### config.mk
export PLATFORM = ihp-sg13g2
export DESIGN_NAME = cla_pipe
export DESIGN_NICKNAME = d
export VERILOG_FILES = /design/src/rtl/cla_pipe.sv
export SDC_FILE = /design/constraint.sdc
export NUM_CORES = 1
export LEC_CHECK = 0
export BUFFER_PORTS_ARGS = -buffer_cell sg13g2_buf_2
export CORE_MARGIN = 25
export CORE_UTILIZATION = 40
export CTS_BUF_LIST = sg13g2_buf_4 sg13g2_buf_8
export DETAILED_ROUTE_END_ITERATION = 10
export SLEW_MARGIN = 15
export SYNTH_ARGS = -nofsm -noshare
export SYNTH_HDL_FRONTEND = slang
export SYNTH_SLANG_ARGS = --single-unit
### constraint.sdc
create_clock -name clk -period 3.4 [get_ports clk]
set_input_delay 0.68 -clock clk [delete_from_list [all_inputs] [get_ports clk]]
set_output_delay 0.68 -clock clk [all_outputs]
set_load 0.05 [all_outputs]
### src/rtl/cla_pipe.sv
// cla_pipe: pipelined carry-lookahead adder/subtractor with valid/ready
// handshaking. Each stage adds one WIDTH/STAGES-bit chunk as 4-bit CLA groups,
// passing its carry, the finished low sum bits and the untouched operand bits
// to the next stage. WIDTH must be a multiple of 4*STAGES.
module cla_pipe #(
  parameter int WIDTH  = 16,
  parameter int STAGES = 4
) (
  input  logic             clk,
  input  logic             rst,
  input  logic             in_valid,
  output logic             in_ready,
  input  logic [WIDTH-1:0] a,
  input  logic [WIDTH-1:0] b,
  input  logic             cin,
  input  logic             sub,
  output logic             out_valid,
  input  logic             out_ready,
  output logic [WIDTH-1:0] sum,
  output logic             cout,
  output logic             ovf,
  output logic             zero
);

  localparam int CW = WIDTH / STAGES;  // bits added per stage
  localparam int NG = CW / 4;          // 4-bit lookahead groups per stage

  // One 4-bit carry-lookahead group: returns {group_g, group_p, sum[3:0]}.
  // Internal carries are expressed directly from the group carry-in.
  function automatic logic [5:0] cla4(input logic [3:0] x, input logic [3:0] y,
                                      input logic ci);
    logic [3:0] g;
    logic [3:0] p;
    logic [3:0] c;
    logic       gg;
    logic       gp;
    g    = x & y;
    p    = x ^ y;
    c[0] = ci;
    c[1] = g[0] | (p[0] & ci);
    c[2] = g[1] | (p[1] & g[0]) | (p[1] & p[0] & ci);
    c[3] = g[2] | (p[2] & g[1]) | (p[2] & p[1] & g[0]) | (p[2] & p[1] & p[0] & ci);
    gg   = g[3] | (p[3] & g[2]) | (p[3] & p[2] & g[1]) | (p[3] & p[2] & p[1] & g[0]);
    gp   = &p;
    return {gg, gp, p ^ c};
  endfunction

  logic [STAGES-1:0] valid_q;
  logic [STAGES-1:0] valid_d;
  logic [STAGES-1:0] adv;

  // Per-stage inputs: index k is what stage k consumes. Index 0 comes from the
  // ports (with subtraction folded into ~b and a forced carry-in of 1).
  logic [STAGES-1:0][WIDTH-1:0] fwd_a;
  logic [STAGES-1:0][WIDTH-1:0] fwd_b;
  logic [STAGES-1:0][WIDTH-1:0] fwd_s;
  logic [STAGES-1:0]            fwd_c;

  assign fwd_a[0] = a;
  assign fwd_b[0] = sub ? ~b : b;
  assign fwd_s[0] = '0;
  assign fwd_c[0] = sub ? 1'b1 : cin;

  // Advance chain: a stage moves when empty or when its successor moves.
  always_comb begin
    adv = '0;
    adv[STAGES-1] = !valid_q[STAGES-1] || out_ready;
    for (int k = STAGES - 2; k >= 0; k--) begin
      adv[k] = !valid_q[k] || adv[k+1];
    end
  end

  assign in_ready  = !valid_q[0] || adv[0];
  assign out_valid = valid_q[STAGES-1];

  // Valid bits shift forward only where the stage advances.
  always_comb begin
    valid_d = valid_q;
    if (adv[0]) begin
      valid_d[0] = in_valid;
    end
    for (int k = 1; k < STAGES; k++) begin
      if (adv[k]) begin
        valid_d[k] = valid_q[k-1];
      end
    end
  end

  // Valid register; reset empties the whole pipe at once.
  always_ff @(posedge clk or posedge rst) begin
    if (rst) begin
      valid_q <= '0;
    end else begin
      valid_q <= valid_d;
    end
  end

  genvar gi;
  generate
    for (gi = 0; gi < STAGES; gi++) begin : g_stage
      logic [WIDTH-1:0] s_q;
      logic [WIDTH-1:0] s_d;
      logic             c_q;
      logic             c_d;
      logic             carry;
      logic [5:0]       grp;

      // Add this stage's chunk group by group; hold everything while stalled.
      always_comb begin
        s_d   = s_q;
        c_d   = c_q;
        carry = fwd_c[gi];
        grp   = '0;
        if (adv[gi]) begin
          s_d = fwd_s[gi];
          for (int j = 0; j < NG; j++) begin
            grp = cla4(fwd_a[gi][gi*CW + j*4 +: 4], fwd_b[gi][gi*CW + j*4 +: 4], carry);
            s_d[gi*CW + j*4 +: 4] = grp[3:0];
            carry = grp[5] | (grp[4] & carry);
          end
          c_d = carry;
        end
      end

      // Partial sum and chunk carry-out registers.
      always_ff @(posedge clk or posedge rst) begin
        if (rst) begin
          s_q <= '0;
          c_q <= 1'b0;
        end else begin
          s_q <= s_d;
          c_q <= c_d;
        end
      end

      if (gi < STAGES - 1) begin : g_fwd
        logic [WIDTH-1:0] a_q;
        logic [WIDTH-1:0] a_d;
        logic [WIDTH-1:0] b_q;
        logic [WIDTH-1:0] b_d;

        // Operands ride along so later stages see their chunks and the signs.
        always_comb begin
          a_d = a_q;
          b_d = b_q;
          if (adv[gi]) begin
            a_d = fwd_a[gi];
            b_d = fwd_b[gi];
          end
        end

        // Delayed operand registers.
        always_ff @(posedge clk or posedge rst) begin
          if (rst) begin
            a_q <= '0;
            b_q <= '0;
          end else begin
            a_q <= a_d;
            b_q <= b_d;
          end
        end

        assign fwd_a[gi+1] = a_q;
        assign fwd_b[gi+1] = b_q;
        assign fwd_s[gi+1] = s_q;
        assign fwd_c[gi+1] = c_q;
      end else begin : g_last
        logic ovf_q;
        logic ovf_d;
        logic zero_q;
        logic zero_d;

        // Flags are formed alongside the final chunk so they stay aligned.
        always_comb begin
          ovf_d  = ovf_q;
          zero_d = zero_q;
          if (adv[gi]) begin
            ovf_d  = (fwd_a[gi][WIDTH-1] == fwd_b[gi][WIDTH-1]) &&
                     (s_d[WIDTH-1] != fwd_a[gi][WIDTH-1]);
            zero_d = (s_d == '0);
          end
        end

        // Overflow and zero flag registers.
        always_ff @(posedge clk or posedge rst) begin
          if (rst) begin
            ovf_q  <= 1'b0;
            zero_q <= 1'b0;
          end else begin
            ovf_q  <= ovf_d;
            zero_q <= zero_d;
          end
        end

        assign sum  = s_q;
        assign cout = c_q;
        assign ovf  = ovf_q;
        assign zero = zero_q;
      end
    end
  endgenerate

endmodule

Word-level counts from Yosys, hierarchy flattened
Index checks and enable logic that the tools add are counted.
{"block": "op_classes", "n_bitwise": 113, "n_mux": 3, "n_eq_ne": 2, "n_reduce_logical": 15}
{"cell": "1-bit bitwise AND", "n": 60}
{"cell": "1-bit bitwise OR", "n": 40}
{"cell": "16-bit two-way mux", "n": 2}
{"cell": "4-bit bitwise XOR", "n": 8}
{"cell": "4-bit bitwise AND", "n": 4}
{"cell": "16-bit logical NOT", "n": 1}
{"cell": "16-bit NOT", "n": 1}
{"cell": "4-bit AND reduction", "n": 4}
{"cell": "1-bit logical OR", "n": 5}
{"cell": "1-bit logical NOT", "n": 4}
{"cell": "1-bit == test", "n": 1}
{"cell": "1-bit logical AND", "n": 1}
{"cell": "1-bit two-way mux", "n": 1}
{"cell": "1-bit inequality test", "n": 1}
{"block": "totals", "elab_cells": 153, "output_inout_bits": 21, "ff_bits": 146}

Longest topological paths before layout
Gate-level depths: netlist of the first run.
{"block": "logic_depth", "depth_word": 9, "depth_mapped": 8, "depth_no_buf": 6}

Worst setup path after synthesis of the first run
OpenSTA, ideal clock, no wires.
{"block": "synth_path", "path_type": "input to output", "from": "input port out_ready", "to": "output port in_ready", "arrival_ns": 1.279, "required_time_ns": 2.720, "path_slack_ns": 1.441, "cell_stages": 6, "path_cell_list": "nand3b_1 buf_4 nor3_1 buf_2 inv_4 buf_4"}
{"block": "synth_between", "elab_chain_cells": 5}
{"item": "start: declaration", "line": "18", "rtl": "input logic out_ready,"}
{"item": "1-bit logical OR", "line": "67", "rtl": "adv[STAGES-1] = !valid_q[STAGES-1] || out_ready;"}
{"item": "1-bit logical OR (3 in series)", "line": "69", "rtl": "adv[k] = !valid_q[k] || adv[k+1];"}
{"item": "1-bit logical OR", "line": "73", "rtl": "assign in_ready = !valid_q[0] || adv[0];"}
{"item": "end: declaration", "line": "12", "rtl": "output logic in_ready,"}
Every way passes these cells.

Final worst setup path of the first run
Ends and elaborated chain as after synthesis.

==> flow_summary.json, run 1 <==
{
  "synth_top_area_share_pct": 56.8,
  "wl_mm": 12.2,
  "drive_gt1_share_pct": 15.6,
  "min_path_cells": 2,
  "cts_sinks": 98,
  "max-cap-violations": 0,
  "grt-ovfl-total": 0,
  "grt_pass1_wl_mm": 19.9,
  "gp_congestion": 0.512,
  "power.density_mw_per_mm2": 374,
  "power.total_mw": 3.53,
  "violations": "max-fanout violations",
  "synth.avg_cell_area_um2": 20.8,
  "cp-end-kind": "output port",
  "start_util_pct": 40.7,
  "grt_antenna_before_repair": 0,
  "nets": 534,
  "synthXorXnorAreaFrac_pct": 6.87,
  "yosys_warnings": 1,
  "syn_nets": 445,
  "synth_cell_types": 33,
  "finalSetupViolCount": 0,
  "crit_type": "in2out",
  "vias": 3021,
  "synth_comb_area_leader": "multiplexers",
  "rr_endpoint": "g_stage[0].g_fwd.a_q[8]",
  "syn2layout_area_growth_pct": 11.9,
  "synth_compound_area_share_pct": 8.20,
  "p_leak_nw": 760,
  "clk_latency_ns": 0.23,
  "tap_cells": 0,
  "outcome": "finished, violations left",
  "synth-seq-area-share_pct": 56.8,
  "min_path_type": "reg2reg",
  "fp.dieW_um": 195,
  "syn_area_mm2": 0.00845,
  "slew_headroom_pct": 81.4,
  "cts_tree": "built",
  "holdPathEnd": "sum[13]",
  "numCtsBuffers": 17,
  "crit_required_ns": 2.72,
  "layout_min_cycle_time_ns": 2.36,
  "fin_ws_ns": 1.04,
  "hold_viol": 0,
  "setup_tns_ns": 0,
  "min-delay-start": "sum[13]",
  "yosys.area.top_type": "dfrbpq_1",
  "synth_area_leaders": "dfrbpq_1, mux2_1, xnor2_1",
  "dp_slack_ns": 1.04,
  "synth_seq_cells": 98,
  "reg2reg_slack_ns": 1.81,
  "first_pass_iters": 4,
  "drc": 0,
  "synth_simple_gate_area_share_pct": 10.3,
  "grt_max_degree": 17,
  "design.core.area_mm2": 0.0208,
  "dieArea_mm2": 0.0382,
  "worst_pin_slew_ns": 0.466,
  "path_max_fanout": 7,
  "cts-root-buf": "buf_8",
  "mostFrequentLayoutCells": "dfrbpq_1, mux2_1, buf_2",
  "cp-startpoint": "out_ready",
  "slew_violations": 0,
  "finClkSkew_ns": 0.00553,
  "portBuffers": 58,
  "cp-start-kind": "primary input",
  "arrival_ns": 1.68,
  "vias_per_cell": 5.95,
  "r2r-start": "valid_q[3]",
  "netlist_instances": 407,
  "diodes": 0,
  "cts_setup_buffers": 0,
  "grt_setup_unrepaired": "false",
  "detail_route.wl_per_cell_um": 24.0,
  "fin_crit_sh_pct": 69.4,
  "die_h_um": 195,
  "clk_pin_slew_ns": 0.03,
  "ir_drop_uv": 4170,
  "fillers": 1224,
  "rr_worst_depth": 6,
  "muxShareOfSynthArea_pct": 13.7,
  "htreeDepth": 4,
  "fmax_mhz": 424,
  "cts_hold_buf": 0,
  "drv_fanout": 1,
  "row_count": 38,
  "cts_max_path_buffers": 2,
  "cts_resized": 0,
  "grt_pass1_vias": 3252,
  "ant_nets": 0,
  "hpwl_mm": 9.89,
  "pin_count": 59,
  "final_common_cell": "dfrbpq_1",
  "globalRouteTotalUtil_pct": 4.49,
  "drt_iter0_markers": 138
}
[synthesized netlist by cell type]
cell	number
nand3_1	7
buf_16	1
a22oi_1	5
o21ai_1	41
nor2_2	1
mux2_1	64
nand3b_1	1
buf_8	1
nand2b_1	8
a221oi_1	7
and2_1	4
nor2_1	12
and4_1	1
xnor2_1	30
nor2b_1	3
buf_4	2
and3_1	3
nor3_1	6
nand2b_2	1
inv_1	14
dfrbpq_1	98
nor4_1	9
buf_1	8
inv_4	1
xor2_1	10
or3_1	1
a21oi_1	7
nand4_1	1
a21o_1	8
or2_1	4
nand2_1	36
nor4_2	1
buf_2	11
[layout make-up]
class / count / area (µm²) / area share, %
Inverter: 15 / 87.1 / 0.921
Clock buffer: 17 / 401 / 4.24
Clock inverter: 14 / 76.2 / 0.806
Multi-Input combinational cell: 271 / 3310 / 35.0
Timing Repair Buffer: 93 / 780 / 8.25
Sequential cell: 98 / 4800 / 50.8
[sequential cells by signal, summed over array words and instances (netlist names)]
register,cells
g_stage.s_q,24
g_stage.g_fwd.b_q,24
sum,16
g_stage.c_q,3
valid_q,4
cout,1
ovf,1
g_stage.g_fwd.a_q,24
zero,1
[cell families after synthesis]
group / Yosys count
AND/OR/NAND/NOR: 99
flip-flops: 98
AO/OA/AOI/OAI: 68
multiplexers: 64
XOR/XNOR: 40
buffers and inverters: 38
[critical path: stages]
cell      delay, ns
buf_2          0.07
nand3b_1       0.20
nor3_1         0.43
inv_4          0.14
buf_2          0.17
[power by group]
group          total (mW)  switching [mW]  internal, mW
registers            2.13           0.150          1.98
logic               0.748           0.404         0.343
clock network       0.653           0.276         0.376
[routing by layer]
| layer | GRT usage, % | routed length (µm) | part of all wire (%) | vias up |
|---|---|---|---|---|
| Metal1 | - | - | - | 1677 |
| Metal2 | 10.1 | 6050 | 50 | 1324 |
| Metal3 | 8.00 | 6080 | 50 | 20 |
| Metal4 | 0 | 79 | 0.65 | 0 |
| Metal5 | 0 | 0 | 0 | - |
[how the worst max path moves through the flow]
stage,endpoint,depth (start not counted)
finish,in_ready,5
global route,in_ready,5
CTS,in_ready,5
detailed placement,in_ready,5
global placement,in_ready,5
floorplan,cout,1
[stage by stage]
| step | utilization, % | hold WS (ns) | std cells | cell area [µm²] |
|---|---|---|---|---|
| 2_1_floorplan | - | 0.261 | 407 | 8450 |
| 3_3_place_gp | 43.3 | 0.271 | 477 | 8980 |
| 6_report | 45.5 | 0.280 | 508 | 9450 |
| 4_1_cts | 45.5 | 0.285 | 508 | 9450 |
| 3_5_place_dp | 43.3 | 0.276 | 477 | 8980 |
| 5_1_grt | 45.5 | 0.299 | 508 | 9450 |
Power figures use the tool's default switching activity.
==> run 2, diff against run 1 <==
--- a/config.mk
+++ b/config.mk
@@ -5,6 +5,7 @@
 export SDC_FILE = /design/constraint.sdc
 export NUM_CORES = 1
 export LEC_CHECK = 0
+export ABC_AREA = 1
 export BUFFER_PORTS_ARGS = -buffer_cell sg13g2_buf_2
 export CORE_MARGIN = 25
 export CORE_UTILIZATION = 40
==> constraint.sdc (replaced) <==
create_clock -name clk -period 2.2 [get_ports clk]
set_input_delay 0.44 -clock clk [delete_from_list [all_inputs] [get_ports clk]]
set_output_delay 0.44 -clock clk [all_outputs]
set_load 0.05 [all_outputs]
==> run 2 against run 1 <==
Setup slack got worse by 0.56 ns. Synthesized cell count increased by 4.9%. The flow still finishes with violations (max-fanout violations). Sequential cell count unchanged. Global-route usage increased by 0.19 points. First-iteration DRC count increased by 6.5%. Non-clock buffer count increased by 6. Design area decreased by 3.3%. Worst hold slack improved by 0.010 ns. Clock power increased by 56%. Highest routed layer unchanged. Combinational power increased by 46%. Clock skew increased by 0.00057 ns.
==> flow_summary.json, run 2 <==
{
  "finalSetupViolCount": 0,
  "die_h_um": 191,
  "start_util_pct": 41.7,
  "grt-ovfl-total": 0,
  "mostFrequentLayoutCells": "dfrbpq_1, nand2_1, buf_2",
  "fmax_mhz": 582,
  "synth_area_leaders": "dfrbpq_1, mux2_1, nand2_1",
  "r2r-start": "valid_q[3]",
  "synth_seq_cells": 98,
  "crit_type": "in2out",
  "dieArea_mm2": 0.0365,
  "layout_min_cycle_time_ns": 1.72,
  "portBuffers": 58,
  "synth-seq-area-share_pct": 60.2,
  "min-delay-start": "cout",
  "clock_power_share_pct": 19.2,
  "switching_share_pct": 23.8,
  "cts_setup_buffers": 0,
  "numCtsBuffers": 17,
  "worst_pin_slew_ns": 0.226,
  "nets": 567,
  "syn_nets": 465,
  "yosys.area.top_type": "dfrbpq_1",
  "slowest_stage": "buf_2",
  "p_sw_mw": 1.27,
  "power.share.combinational_pct": 20.4,
  "cts-root-buf": "buf_8",
  "grt_max_degree": 17,
  "path_buf_inv": 5,
  "wl_mm": 11.7,
  "fin_crit_sh_pct": 78.1,
  "pin_count": 59,
  "hold-worst-slack_ns": 0.290,
  "diodes": 0,
  "fin_ws_ns": 0.483,
  "hpwl_mm": 9.38,
  "row_count": 36,
  "detail_route.wl_per_cell_um": 21.7,
  "yosys_warnings": 1,
  "cp-start-kind": "primary input",
  "cpPeakStageDelay_ns": 0.15,
  "slew_violations": 0,
  "cp-startpoint": "out_ready",
  "grt_pass1_vias": 3196,
  "max-cap-violations": 0,
  "cp_top_family": "simple AND/OR/NAND/NOR gates",
  "drc": 0,
  "slew_headroom_pct": 91.0,
  "cts_tree": "built",
  "synth_cell_types": 23,
  "outcome": "finished, violations left",
  "drive_gt1_share_pct": 15.2,
  "grt_setup_unrepaired": "false",
  "synth_top_area_share_pct": 60.2,
  "power_frac_seq_pct": 60.4,
  "min_path_cells": 2,
  "clk_pin_slew_ns": 0.03,
  "clk_latency_ns": 0.23,
  "htreeDepth": 4,
  "netlist_instances": 427,
  "cts_hold_buf": 0,
  "rr_worst_depth": 9,
  "rr_endpoint": "g_stage[1].s_q[0]",
  "final_common_cell": "dfrbpq_1",
  "vias_per_cell": 5.41,
  "yosysMostFrequentCell": "dfrbpq_1",
  "yosys-top-cells-count": "dfrbpq_1, nand2_1, inv_1",
  "reg_top3": "g_stage.g_fwd.a_q: 24 flops, g_stage.g_fwd.b_q: 24 flops, g_stage.s_q: 24 flops",
  "synth.avg_cell_area_um2": 18.7,
  "synth_flop_cell": "dfrbpq_1",
  "drt_iter0_markers": 147,
  "finClkSkew_ns": 0.00610,
  "fillers": 1131,
  "setup_tns_ns": 0,
  "violations": "max-fanout violations",
  "ir_drop_uv": 7570,
  "vias": 2929,
  "first_pass_iters": 4,
  "cts_max_path_buffers": 2,
  "cts_resized": 0,
  "grt_pass1_wl_mm": 19.4,
  "p_int_mw": 4.06,
  "ant_nets": 0,
  "gp_congestion": 0.507,
  "fp.dieW_um": 191,
  "drv_fanout": 1,
  "path_max_fanout": 7,
  "globalRouteTotalUtil_pct": 4.67,
  "holdPathEnd": "cout",
  "grt_antenna_before_repair": 0,
  "syn2layout_area_growth_pct": 14.7,
  "arrival_ns": 1.28,
  "min_path_type": "reg2reg",
  "crit_required_ns": 1.76,
  "cp-end-kind": "output port",
  "power.total_mw": 5.33,
  "syn_area_mm2": 0.00797,
  "tap_cells": 0,
  "power.density_mw_per_mm2": 583,
  "design.core.area_mm2": 0.0191,
  "worstPathCellList": "buf_2, nand2b_1, nor2_2, inv_2, nor2_1, inv_4, nor2_2, inv_1, buf_2",
  "dp_slack_ns": 0.316,
  "p_leak_nw": 671,
  "cts_sinks": 98,
  "reg2reg_slack_ns": 0.68,
  "hold_viol": 0
}
-- run 2: cell count changes after synthesis, moves of 5 or more --
cell	delta
nand2_1	+41
mux2_1	-32
nor2_1	+24
inv_1	+23
a21oi_1	+21
nor4_1	-9
a21o_1	-8
a221oi_1	-7
buf_2	-5
nor3_1	-5
o21ai_1	-5
-- run 2: final cells by class --
type	count	area [µm²]	area share, %
sequential	98	4800	52.5
multi-input combinational	274	2810	30.7
timing repair buffer	99	833	9.11
clock buffer	17	401	4.39
inverter	39	221	2.42
clock inverter	14	76.2	0.834
-- run 2: cells by family (layout without fill, tap and decap cells) --
family / Yosys count / count (layout) / share of synthesized area (%)
simple gates: 134 / 134 / 12.8
flops: 98 / 98 / 60.2
compound gates: 67 / 67 / 7.69
buf+inv: 55 / 169 / 4.55
xor+xnor: 41 / 41 / 7.46
mux: 32 / 32 / 7.28
-- run 2: worst min-delay path, stage by stage (launching register included) --
cell and delay (ns):
dfrbpq_1 0.18, nand2_1 0.04, o21ai_1 0.04
-- run 2: through the flow --
step | cell area (µm²) | instances | utilization (%)
global route | 9140 | 541 | 47.8
CTS | 9140 | 541 | 47.8
finish | 9140 | 541 | 47.8
detailed placement | 8660 | 510 | 45.3
floorplan | 7970 | 427 | -
global placement | 8660 | 510 | 45.3
-- run 2: how the worst max path moves through the flow --
stage | to | slack (ns) | cells after the start
6_report | in_ready | 0.48 | 9
2_1_floorplan | in_ready | 0.53 | 8
3_3_place_gp | g_stage[1].g_fwd.b_q[14] | 0.33 | 10
5_1_grt | in_ready | 0.34 | 9
4_1_cts | in_ready | 0.44 | 9
3_5_place_dp | g_stage[1].s_q[0] | 0.32 | 10
-- run 2: power by group through the flow --
stage	combinational, mW	clock [mW]	sequential (mW)
detailed placement	1.10	0	3.25
floorplan	0.602	0	3.43
global route	1.21	1.12	3.27
global placement	1.08	0	3.25
CTS	1.11	1.05	3.23
finish	1.09	1.02	3.22
-- run 2: metal layers --
metal,track usage (%),vias up,wire length [µm]
Metal5,0,-,0
Metal3,8.23,9,6020
Metal1,-,1669,-
Metal2,10.7,1251,5660
Metal4,0,0,56
==> run 3, diff against run 2 <==
==> constraint.sdc (replaced) <==
create_clock -name clk -period 1.5 [get_ports clk]
set_input_delay 0.3 -clock clk [delete_from_list [all_inputs] [get_ports clk]]
set_output_delay 0.3 -clock clk [all_outputs]
set_load 0.05 [all_outputs]
==> run 3 against run 2 <==
The run still ends with max-fanout violations unresolved. Count of clock-buffer cells in the layout is the same. Sequential cell count is the same. Global-route usage is essentially flat. Critical path depth shrank 1. Via count grew 1.1%. Critical endpoint unchanged. Largest power group unchanged.
==> flow_summary.json, run 3 (synthesis gave the netlist of run 2 again) <==
{
  "ir_drop_uv": 7830,
  "grt_pass1_vias": 3256,
  "rr_worst_depth": 12,
  "grt_setup_unrepaired": "false",
  "power.total_mw": 7.85,
  "gp_congestion": 0.512,
  "reg2reg_slack_ns": 0.19,
  "mostFrequentLayoutCells": "dfrbpq_1, nand2_1, buf_2",
  "detail_route.wl_per_cell_um": 22.0,
  "multi_input_area_mm2": 0.00281,
  "clk_pin_slew_ns": 0.03,
  "seqCellArea_mm2": 0.00480,
  "cts_sinks": 98,
  "drc": 0,
  "p_leak_nw": 666,
  "grt_pass1_wl_mm": 19.5,
  "min_path_type": "in2reg",
  "nets": 572,
  "finClkSkew_ns": 0.00376,
  "max-cap-violations": 0,
  "vias": 2960,
  "use_metal3_pct": 8.40,
  "fp.dieW_um": 191,
  "power.density_mw_per_mm2": 849,
  "ant_nets": 0,
  "grt-ovfl-total": 0,
  "first_pass_iters": 4,
  "drv_fanout": 1,
  "slew_headroom_pct": 90.4,
  "utilization_pct": 48.3,
  "start_util_pct": 41.7,
  "drive_gt1_share_pct": 15.9,
  "slew_violations": 0,
  "min-delay-start": "in_valid",
  "globalRouteTotalUtil_pct": 4.67,
  "drt_iter0_markers": 119,
  "cts_hold_buf": 0,
  "cp-start-kind": "flop",
  "crit_type": "reg2out",
  "cts_tree": "built",
  "path_max_fanout": 7,
  "fin_ws_ns": 0.146,
  "fillers": 1130,
  "holdPathEnd": "valid_q[0]",
  "tap_cells": 0,
  "row_count": 36,
  "r2r-start": "valid_q[3]",
  "pin_count": 59,
  "setup_tns_ns": 0,
  "arrival_ns": 1.05,
  "worst_pin_slew_ns": 0.241,
  "die_h_um": 191,
  "syn2layout_area_growth_pct": 16.0,
  "wl_mm": 12.0,
  "final_common_cell": "dfrbpq_1",
  "finalSetupViolCount": 0,
  "outcome": "finished, violations left",
  "diodes": 0,
  "grt_max_degree": 17,
  "vias_per_cell": 5.42,
  "numCtsBuffers": 17,
  "layout_min_cycle_time_ns": 1.35,
  "hold-worst-slack_ns": 0.244,
  "cp-end-kind": "output port",
  "grt_antenna_before_repair": 0,
  "fin_crit_sh_pct": 90.3,
  "metal2_usage_pct": 10.4,
  "min_path_cells": 2,
  "hold_viol": 0,
  "rr_endpoint": "zero",
  "clk_latency_ns": 0.23,
  "design.core.area_mm2": 0.0191,
  "violations": "max-fanout violations",
  "busiest_layer": "Metal2",
  "reg_top3": "g_stage.g_fwd.a_q: 24 flops, g_stage.g_fwd.b_q: 24 flops, g_stage.s_q: 24 flops",
  "cts_max_path_buffers": 2,
  "globalRoutemetal4Util_pct": 0,
  "htreeDepth": 4,
  "portBuffers": 58,
  "dieArea_mm2": 0.0365,
  "cp-startpoint": "valid_q[3]",
  "fmax_mhz": 738,
  "crit_required_ns": 1.20,
  "cts-root-buf": "buf_8",
  "hpwl_mm": 9.58,
  "dp_slack_ns": -0.0141
}
==> run 3: cell count changes in the layout (fill, tap and decap cells not counted) <==
cell / previous run / this run
nor2_2: 2 / 3
buf_8: 17 / 21
nor2_1: 36 / 35
buf_1: 39 / 40
==> run 3: worst max-delay path by stage <==
stage / endpoint / depth (start not counted)
2_1_floorplan: in_ready / 8
3_3_place_gp: zero / 12
3_5_place_dp: zero / 13
4_1_cts: in_ready / 8
5_1_grt: in_ready / 8
6_report: in_ready / 8
==> run 3: worst max-delay path, stage by stage, from the launching register on <==
cell      delay [ns]
dfrbpq_1        0.18
nand2b_1        0.09
nor2_2          0.08
inv_2           0.04
nor2_2          0.08
inv_4           0.05
nor2_2          0.10
inv_1           0.07
buf_4           0.12
==> run 3: what timing repair did <==
item,CTS,global route
setup buffers,0,0
resized for setup,0,2
endpoints found under the setup margin,0,1
==> run 3: through the flow <==
stage | cells | area [µm²]
detailed placement | 515 | 8760
global route | 546 | 9250
floorplan | 427 | 7970
CTS | 546 | 9240
global placement | 515 | 8760
finish | 546 | 9250
==> run 3: cell type report <==
| class | count | share of cell area [%] |
|---|---|---|
| Clock inverter | 14 | 0.824 |
| Timing Repair Buffer | 104 | 10.1 |
| Clock buffer | 17 | 4.34 |
| Inverter | 39 | 2.39 |
| Sequential cell | 98 | 51.9 |
| Multi-Input combinational cell | 274 | 30.4 |
==> run 3: layer usage <==
layer,wire (µm),share of wire [%]
Metal2,5950,49
Metal4,36,0.30
Metal5,0,0
Metal3,6050,50
==> run 3: power breakdown <==
group / internal (mW) / switching (mW)
Sequential: 4.46 / 0.265
Clock: 0.854 / 0.644
Combinational: 0.662 / 0.963
Total: 5.97 / 1.87
